**src/rtl/regfile_pkg.sv**
```systemverilog
// Shared types and constants for the scoreboarded register file.
// Holds the sequencer state type, the register-count helper and reset values.
package regfile_pkg;

  typedef enum logic {
    IDLE  = 1'b0,
    SWEEP = 1'b1
  } rf_state_t;

  function automatic int num_regs_f(input int addr_w);
    return 1 << addr_w;
  endfunction

  localparam rf_state_t STATE_RST = IDLE;
  localparam logic      READY_RST = 1'b1;

endpackage

```
**src/rtl/reg_scoreboard.sv**
```systemverilog
// Pending-write scoreboard: one bit per register set by Issue, cleared by
// the matching write, by Flush, or wholesale when a clear sweep starts.
module reg_scoreboard
  import regfile_pkg::*;
#(
  parameter int ADDR_W   = 5,
  parameter int NUM_RD   = 2,
  parameter int ZERO_REG = 1
) (
  input  logic                     clk,
  input  logic                     rst_n,
  input  logic                     ready,
  input  logic                     sweep_start,
  input  logic                     reg_write,
  input  logic [ADDR_W-1:0]        write_register,
  input  logic                     issue,
  input  logic [ADDR_W-1:0]        issue_register,
  input  logic                     flush,
  input  logic [NUM_RD*ADDR_W-1:0] read_register,
  output logic [NUM_RD-1:0]        busy
);

  localparam int NUM_REGS = num_regs_f(ADDR_W);

  logic [NUM_REGS-1:0] pending_q;
  logic [NUM_REGS-1:0] pending_d;
  logic                wr_en;
  logic                issue_en;

  assign wr_en    = reg_write & ready & ~((ZERO_REG != 0) && (write_register == '0));
  assign issue_en = issue & ready & ~((ZERO_REG != 0) && (issue_register == '0));

  // Write clears first so a same-cycle Issue re-arms the bit for the new producer.
  always_comb begin
    pending_d = pending_q;
    if (sweep_start) begin
      pending_d = '0;
    end else begin
      if (wr_en) pending_d[write_register] = 1'b0;
      if (ready && flush) begin
        pending_d = '0;
      end else if (issue_en) begin
        pending_d[issue_register] = 1'b1;
      end
    end
  end

  always_ff @(posedge clk or negedge rst_n) begin
    if (!rst_n) pending_q <= '0;
    else        pending_q <= pending_d;
  end

  genvar gi;
  generate
    for (gi = 0; gi < NUM_RD; gi++) begin : g_busy
      logic [ADDR_W-1:0] addr;
      assign addr     = read_register[gi*ADDR_W +: ADDR_W];
      assign busy[gi] = ready & pending_q[addr]
                      & ~(reg_write && (write_register == addr))
                      & ~((ZERO_REG != 0) && (addr == '0));
    end
  endgenerate

endmodule

```
**src/rtl/reg_file_sb.sv**
```systemverilog
// Multi-read-port register file with write bypass, pending-write scoreboard
// and a one-register-per-cycle synchronous clear sweep.
module reg_file_sb
  import regfile_pkg::*;
#(
  parameter int DATA_W   = 32,
  parameter int ADDR_W   = 5,
  parameter int NUM_RD   = 2,
  parameter int ZERO_REG = 1
) (
  input  logic                     Clk,
  input  logic                     Rst_n,
  input  logic [NUM_RD*ADDR_W-1:0] ReadRegister,
  output logic [NUM_RD*DATA_W-1:0] DataRead,
  output logic [NUM_RD-1:0]        Busy,
  input  logic                     RegWrite,
  input  logic [ADDR_W-1:0]        WriteRegister,
  input  logic [DATA_W-1:0]        WriteData,
  input  logic                     Issue,
  input  logic [ADDR_W-1:0]        IssueRegister,
  input  logic                     Flush,
  input  logic                     Clear,
  output logic                     Ready
);

  localparam int NUM_REGS = num_regs_f(ADDR_W);

  rf_state_t         state_q, state_d;
  logic [ADDR_W-1:0] idx_q, idx_d;
  logic              ready_q, ready_d;
  logic [DATA_W-1:0] regs_q [NUM_REGS];
  logic [DATA_W-1:0] regs_d [NUM_REGS];
  logic              wr_en;
  logic              sweep_start;

  assign wr_en       = RegWrite & ready_q & ~((ZERO_REG != 0) && (WriteRegister == '0));
  assign sweep_start = (state_q == IDLE) && Clear;
  assign Ready       = ready_q;

  always_comb begin
    state_d = state_q;
    idx_d   = idx_q;
    case (state_q)
      IDLE: begin
        if (Clear) begin
          state_d = SWEEP;
          idx_d   = '0;
        end
      end
      SWEEP: begin
        idx_d = idx_q + 1'b1;
        if (idx_q == {ADDR_W{1'b1}}) state_d = IDLE;
      end
      default: state_d = IDLE;
    endcase
    ready_d = (state_d == IDLE);
  end

  always_comb begin
    regs_d = regs_q;
    if (state_q == SWEEP)  regs_d[idx_q]         = '0;
    else if (wr_en)        regs_d[WriteRegister] = WriteData;
  end

  always_ff @(posedge Clk or negedge Rst_n) begin
    if (!Rst_n) begin
      state_q <= STATE_RST;
      idx_q   <= '0;
      ready_q <= READY_RST;
      regs_q  <= '{default: '0};
    end else begin
      state_q <= state_d;
      idx_q   <= idx_d;
      ready_q <= ready_d;
      regs_q  <= regs_d;
    end
  end

  genvar gi;
  generate
    for (gi = 0; gi < NUM_RD; gi++) begin : g_rd
      logic [ADDR_W-1:0] addr;
      assign addr = ReadRegister[gi*ADDR_W +: ADDR_W];
      assign DataRead[gi*DATA_W +: DATA_W] =
          !ready_q                               ? '0 :
          ((ZERO_REG != 0) && (addr == '0))      ? '0 :
          (RegWrite && (WriteRegister == addr))  ? WriteData :
                                                   regs_q[addr];
    end
  endgenerate

  reg_scoreboard #(
    .ADDR_W  (ADDR_W),
    .NUM_RD  (NUM_RD),
    .ZERO_REG(ZERO_REG)
  ) u_scoreboard (
    .clk           (Clk),
    .rst_n         (Rst_n),
    .ready         (ready_q),
    .sweep_start   (sweep_start),
    .reg_write     (RegWrite),
    .write_register(WriteRegister),
    .issue         (Issue),
    .issue_register(IssueRegister),
    .flush         (Flush),
    .read_register (ReadRegister),
    .busy          (Busy)
  );

endmodule

```
**config.mk**
```make
export PLATFORM = ihp-sg13g2
export DESIGN_NAME = reg_file_sb
export DESIGN_NICKNAME = d
export VERILOG_FILES = /design/src/rtl/regfile_pkg.sv /design/src/rtl/reg_scoreboard.sv /design/src/rtl/reg_file_sb.sv
export SDC_FILE = /design/constraint.sdc
export NUM_CORES = 2
export LEC_CHECK = 0
export BUFFER_PORTS_ARGS = -buffer_cell sg13g2_buf_2
export CORE_ASPECT_RATIO = 1.4
export CORE_MARGIN = 18
export CORE_UTILIZATION = 60
export DETAILED_ROUTE_END_ITERATION = 10
export PLACE_DENSITY = 0.79
export SYNTH_ARGS = -nofsm -noshare
export SYNTH_HDL_FRONTEND = slang
export SYNTH_HIERARCHICAL = 1
export SYNTH_SLANG_ARGS = --single-unit
```
**constraint.sdc**
```tcl
create_clock -name Clk -period 2.6 [get_ports Clk]
set_input_delay 0.26 -clock Clk [delete_from_list [all_inputs] [get_ports Clk]]
set_output_delay 0.26 -clock Clk [all_outputs]
set_load 0.01 [all_outputs]
```
# [Word-level counts from Yosys, hierarchy flattened]
# Index checks and enable logic that the tools add are counted.
[classes] n_addsub=1 n_lt_le_gt_ge=12 n_eq_ne=4 muxes=37 bitwise=27 n_reduce_logical=13
[ops] op="$mux W1024" n=2
[ops] op="$and A1024 B1024 Y1024" n=1
[ops] op="$bwmux W1024" n=1
[ops] op="$not A1024 Y1024" n=1
[ops] op="$mux W32" n=17
[ops] op="$bmux W32 S5" n=2
[ops] op="$demux W32 S5" n=2
[ops] op="$and A32 B32 Y32" n=1
[ops] op="$not A32 Y32" n=1
[ops] op="$or A32 B32 Y32" n=1
[ops] op="$ge A6 B6 Y1 const B" n=4
[ops] op="$lt A5 B6 Y1 const B" n=4
[ops] op="$not A5 Y6" n=4
[ops] op="$logic_not A5 Y1" n=4
[ops] op="$lt A6 B1 Y1 const B" n=2
[ops] op="$and A1 B1 Y1" n=10
[ops] op="$bmux W1 S5" n=2
[ops] op="$demux W1 S5" n=2
[ops] op="$eq A5 B5 Y1" n=2
[ops] op="$ge A5 B1 Y1 const B" n=2
[ops] op="$pmux W5 S2" n=1
[ops] op="$logic_and A1 B1 Y1" n=8
[ops] op="$not A1 Y1" n=8
[ops] op="$mux W1" n=6
[ops] op="6 further kinds" n=6
[word_totals] reg_bits=1063 input_bits=58 output_inout_bits=67 elab_cells=130

# [Longest topological paths before layout]
[logic_depth] ltp_word=12 mapped_depth=11 depth_no_buf=6

# [Cells and area by module]
# The synthesis kept the hierarchy.
[by_module_without_submodules] module="reg_file_sb" instances=1 cells_each=5375 area_each_um2=107001.6 seq_area_each_um2=50507.5
[by_module_without_submodules] module="reg_scoreboard" instances=1 cells_each=238 area_each_um2=3919.9 seq_area_each_um2=1518.7

# [Least setup slack after synthesis]
# Ideal clock, no wire load.
[synth_path] kind="input -> output" from="input port ReadRegister[5]" to="output port DataRead[63]" t_arrival_ns=1.234 slack_ns=1.106 path_stages=8 path_cell_list="buf_2 -> buf_8 -> buf_8 -> buf_8 -> buf_4 -> mux4_1 -> a221oi_1 -> o21ai_1"
[synth_between] elab_chain_len=7 word_cells_on_any_way=10
[synth_lines] item="from (decl)" line_no="reg_file_sb.sv:13" rtl="input logic [NUM_RD*ADDR_W-1:0] ReadRegister,"
[synth_lines] item="$not A5 Y6 (not written as such)" line_no="reg_file_sb.sv:88" rtl="regs_q[addr];"
[synth_lines] item="$bmux W32 S5" line_no="reg_file_sb.sv:88"
[synth_lines] item="$mux W32 (not written as such) (2 in a row)" line_no="reg_file_sb.sv:88"
[synth_lines] item="$mux W32" line_no="reg_file_sb.sv:87" rtl="(RegWrite && (WriteRegister == addr)) ? WriteData :"
[synth_lines] item="$mux W32 (*)" line_no="reg_file_sb.sv:86" rtl="((ZERO_REG != 0) && (addr == '0)) ? '0 :"
[synth_lines] item="$mux W32 (*)" line_no="reg_file_sb.sv:85" rtl="!ready_q ? '0 :"
[synth_lines] item="to (decl)" line_no="reg_file_sb.sv:14" rtl="output logic [NUM_RD*DATA_W-1:0] DataRead,"
# Every way passes the cells marked *; elsewhere a longest branch is shown, timed or not. The select of a mux whose other input is x is not followed.

# [Worst setup path after layout]
[layout_path] from="register ready_q, in the netlist Ready" to="register regs_q[977] (netlist name)"
[layout_between] elab_chain_len=3
[layout_lines] item="from (decl)" line_no="reg_file_sb.sv:30" rtl="logic ready_q, ready_d;"
[layout_lines] item="from (signal assigned)" line_no="reg_file_sb.sv:74" rtl="ready_q <= ready_d;"
[layout_lines] item="$and A1 B1 Y1 (2 in a row)" line_no="reg_file_sb.sv:36" rtl="assign wr_en = RegWrite & ready_q & ~((ZERO_REG != 0) && (WriteRegister == '0));"
[layout_lines] item="$reduce_bool A2 Y1 (no source line)"
[layout_lines] item="to (signal assigned)" line_no="reg_file_sb.sv:75" rtl="regs_q <= regs_d;"
[layout_lines] item="to (decl)" line_no="reg_file_sb.sv:31" rtl="logic [DATA_W-1:0] regs_q [NUM_REGS];"
# No other way between the ends.
# A chain may end at the register's enable or synchronous reset.

==> metrics.md <==
| Metric | Value |
|---|---|
| Critical Path Start Type | flip-flop |
| Detailed Route WL | 343000 um |
| Number of global-route vias before repair | about 51000 |
| Residual DRC | 0 |
| Die area | 218000 sq um |
| Max-fanout violation count | 2 |
| Area growth syn-to-layout | 8.37% |
| Primary FF master, synth | dfrbpq_1 |
| DRT Pass-1 Iters | 7 |
| WS Path Type | reg -> reg |
| Final Max Tran Viols | 0 |
| Critical path's largest stage delay | between 0.9 and 1 ns |
| FP Rows | 134 |
| Routability congestion estimate from global placement | 0.639 |
| CTS Root Cell | buf_16 |
| CP most frequent cell | buf_1 |
| Initial antenna violation count | 1 |
| Gr usage total | 0.198 |
| CP Buf/Inv Count | 2 |
| Worst setup EP type | flip-flop |
| Metal3 Wirelength | 135000 um |
| Die Width | 399 um |
| Post-route ant nets | 0 |
| Height of the die | 545 um |
| Final Skew | ~0.022 ns |
| Reg power frac | 0.531 |
| Setup TNS | 0 ns |
| Total power | 46.5 mW |
| First-pass GRT wire length | approximately 470000 um |
| Max Cap Viol | 0 |
| Tmin final | 2.51 ns |
| Crit-path cells | buf_1 > or4_1 > nor2_1 > a22oi_1 > buf_1 > nand2_1 > o21ai_1 |
| CP top delay family | compound AO/OA/AOI/OAI gates |
| Power Density | 387 nW/um^2 |
| # IOs | 125 |
| CORE AREA | around 180000 sq um |
| CTS max path bufs | 4 |
| IO buf count | 124 |
| Combinational power share | 0.128 |
| Crit path DAT | 2.79 ns |
| Worst-path clk slew | 0.03 ns |
| Crit Path Max Fanout | 8 |
| Endpoints failing hold | 0 |
| H-tree Lvls | 5 |
| Wire length on Metal2 | 138000 um |
| HPWL after detailed placement | 256000 um |
| Vias after detailed routing | 55500 |
| Metal4 wire len | approximately 66000 um |
| Internal power | 36.8 mW |
| CTS buffer count | 182 |
| Fin Hold WS | 0.0725 ns |
| Worst vdd ir | 20400 uV |
| Worst-margin pin slew | around 1.2 ns |
| Outcome | finished, violations left |
| LEAKAGE | 4850 nW |
| DRT iter0 DRCs | 7479 |
| # nets final | 6387 |
| Setup Viol. Count Final | 0 |
| Fraction of layout cells with a size suffix above 1 | 0.0897 |
| Post-synth cell types | 40 |
| Starting Density | 0.604 |
| Vias/cell | approximately 8.8 |
| Switching portion of total power | 0.208 |
| Yosys reg bits | 1062 |
| Clock Power Share | 0.341 |
| Slowest cell on crit path | a22oi_1 |
| # Taps | 0 |
| Net Sw Power | 9.66 mW |
| Clock sinks | ~1100 |
| F_max | 398 MHz |
| Worst skew pair latency | 0.43 ns |
| RSZ-0062 raised after global routing | no |
| Synthesized cell area | 111000 sq um |
| Register area share after synthesis | 0.469 |
| Fin crit share | 0.967 |
| Failing checks | max-fanout violations |
| Yosys warns | 4 |
| Data required, critical path | ~2.9 ns |
| Grt total ovfl | 0 |
| Synth Area per Inst | 19.8 sq um |
| Post-CTS setup buffers | 0 |
| CTS tree | done |
| Syn_nets | 5671 |
| Post-Syn Instances | 5613 |
| Wirelength per Cell | 54.1 um |
| Worst hold path type | in -> reg |
| Pin count of the biggest net entering global routing | 17 |
| Relative slew slack | 0.517 |
synth_stat cells (13+ instances only):
master / number / area (sq um)
nand2b_1: 73 / 662
nor2b_1: 59 / 535
buf_16: 13 / 590
mux4_1: 491 / 18700
nand2_1: 1049 / 7610
buf_1: 202 / 1470
buf_8: 152 / 3590
o21ai_1: 942 / 8550
or2_1: 14 / 127
nor4_1: 14 / 152
and2_1: 119 / 1080
a22oi_1: 195 / 2120
and4_1: 33 / 479
or4_1: 34 / 494
xnor2_1: 17 / 247
dfrbpq_1: 1062 / 52000
nor2_1: 161 / 1170
buf_4: 190 / 2760
nor3_1: 41 / 372
a21o_1: 131 / 1660
mux2_1: 144 / 2610
a21oi_1: 31 / 281
a221oi_1: 13 / 189
buf_2: 134 / 1220
inv_1: 209 / 1140
nand3_1: 27 / 245
path summary, 6_finish.rpt:
check                           slack, ns                         end    startpoint  cells after the start
worst max-delay path                 0.09                 regs_q[977]         Ready                      7
worst min register to register       0.29                regs_q[1000]  regs_q[1000]                      1
worst max register to register       0.09                 regs_q[977]         Ready                      7
min in group asynchronous            0.14  u_scoreboard/pending_q[19]         Rst_n                      1
worst min-delay path                 0.07                 regs_q[228]  WriteData[4]                      3
max in group asynchronous            1.42                 regs_q[191]         Rst_n                      6
layout make-up:
cell class              instances  area [sq um]
multi-input cells            3650         48100
flip-flops and latches       1062         52000
clock inverters                 1          7.26
diodes                          4          21.8
fillers                      8151         63600
inverters                     210          1140
clock buffers                 187          8480
repair buffers               1223         10400
per-stage QoR:
| stage | util | area, sq um | instances | setup WS (ns) |
|---|---|---|---|---|
| 4_1_cts | 0.654 | 120000 | 6331 | 0.0744 |
| 3_3_place_gp | 0.606 | 111000 | 6125 | 0.0852 |
| 5_1_grt | 0.654 | 120000 | 6337 | 0.0172 |
| 2_1_floorplan | - | 111000 | 5613 | 1.11 |
| 3_5_place_dp | 0.606 | 111000 | 6125 | 0.0648 |
| 6_report | 0.654 | 120000 | 6337 | 0.0866 |
routing by layer:
| layer | part of all wire | up-vias | track usage |
|---|---|---|---|
| Metal5 | 0.0099 | - | 0.00247 |
| Metal2 | 0.40 | 26500 | 0.458 |
| Metal1 | - | 22600 | - |
| Metal3 | 0.39 | 6012 | 0.279 |
| Metal4 | 0.19 | 359 | 0.0782 |
registers in the layout, indices dropped and copies added, names as in the netlist:
name,cells
Ready,1
idx_q,5
state_q,1
regs_q,1024
u_scoreboard/pending_q,31
cells by family (layout without fill, tap and decap cells):
kind of cell,after synthesis,in the layout,synth area share
buf+inv,901,1621,0.0970
xor+xnor,22,22,0.00288
mux,635,635,0.192
simple gates,1675,1675,0.123
other cells,0,4,0
flops,1062,1062,0.469
compound gates,1318,1318,0.116
placed cells by master (no fill, tap or decap), types with 59 or more instances in the layout:
cell type and instances:
mux2_1 144, nand2_1 1049, nand2b_1 73, o21ai_1 942, a21o_1 130, buf_2 268, buf_4 59, buf_1 851
dfrbpq_1 1062, buf_16 187, and2_1 119, nor2_1 161, nor2b_1 59, a22oi_1 195, mux4_1 491, inv_1 209
repair_timing:
action / CTS / global route
endpoints found under the hold margin: 34 / 3
hold buffers: 18 / 2
resized for setup: 0 / 2
setup endpoints to repair: 0 / 3
power groups by stage:
stage | sequential [mW] | clock (mW) | combinational [mW]
detailed placement | 24.8 | 0 | 5.64
CTS | 24.7 | 15.6 | 5.73
floorplan | 24.5 | 0 | 4.14
finish | 24.7 | 15.8 | 5.97
global route | 24.8 | 16.2 | 6.16
global placement | 24.7 | 0 | 5.55
worst min-delay path, cell delays in order:
cell and delay (ns):
buf_2 0.10, nand2_1 0.05, o21ai_1 0.04
Note: power is estimated with default switching activity, not from simulation.
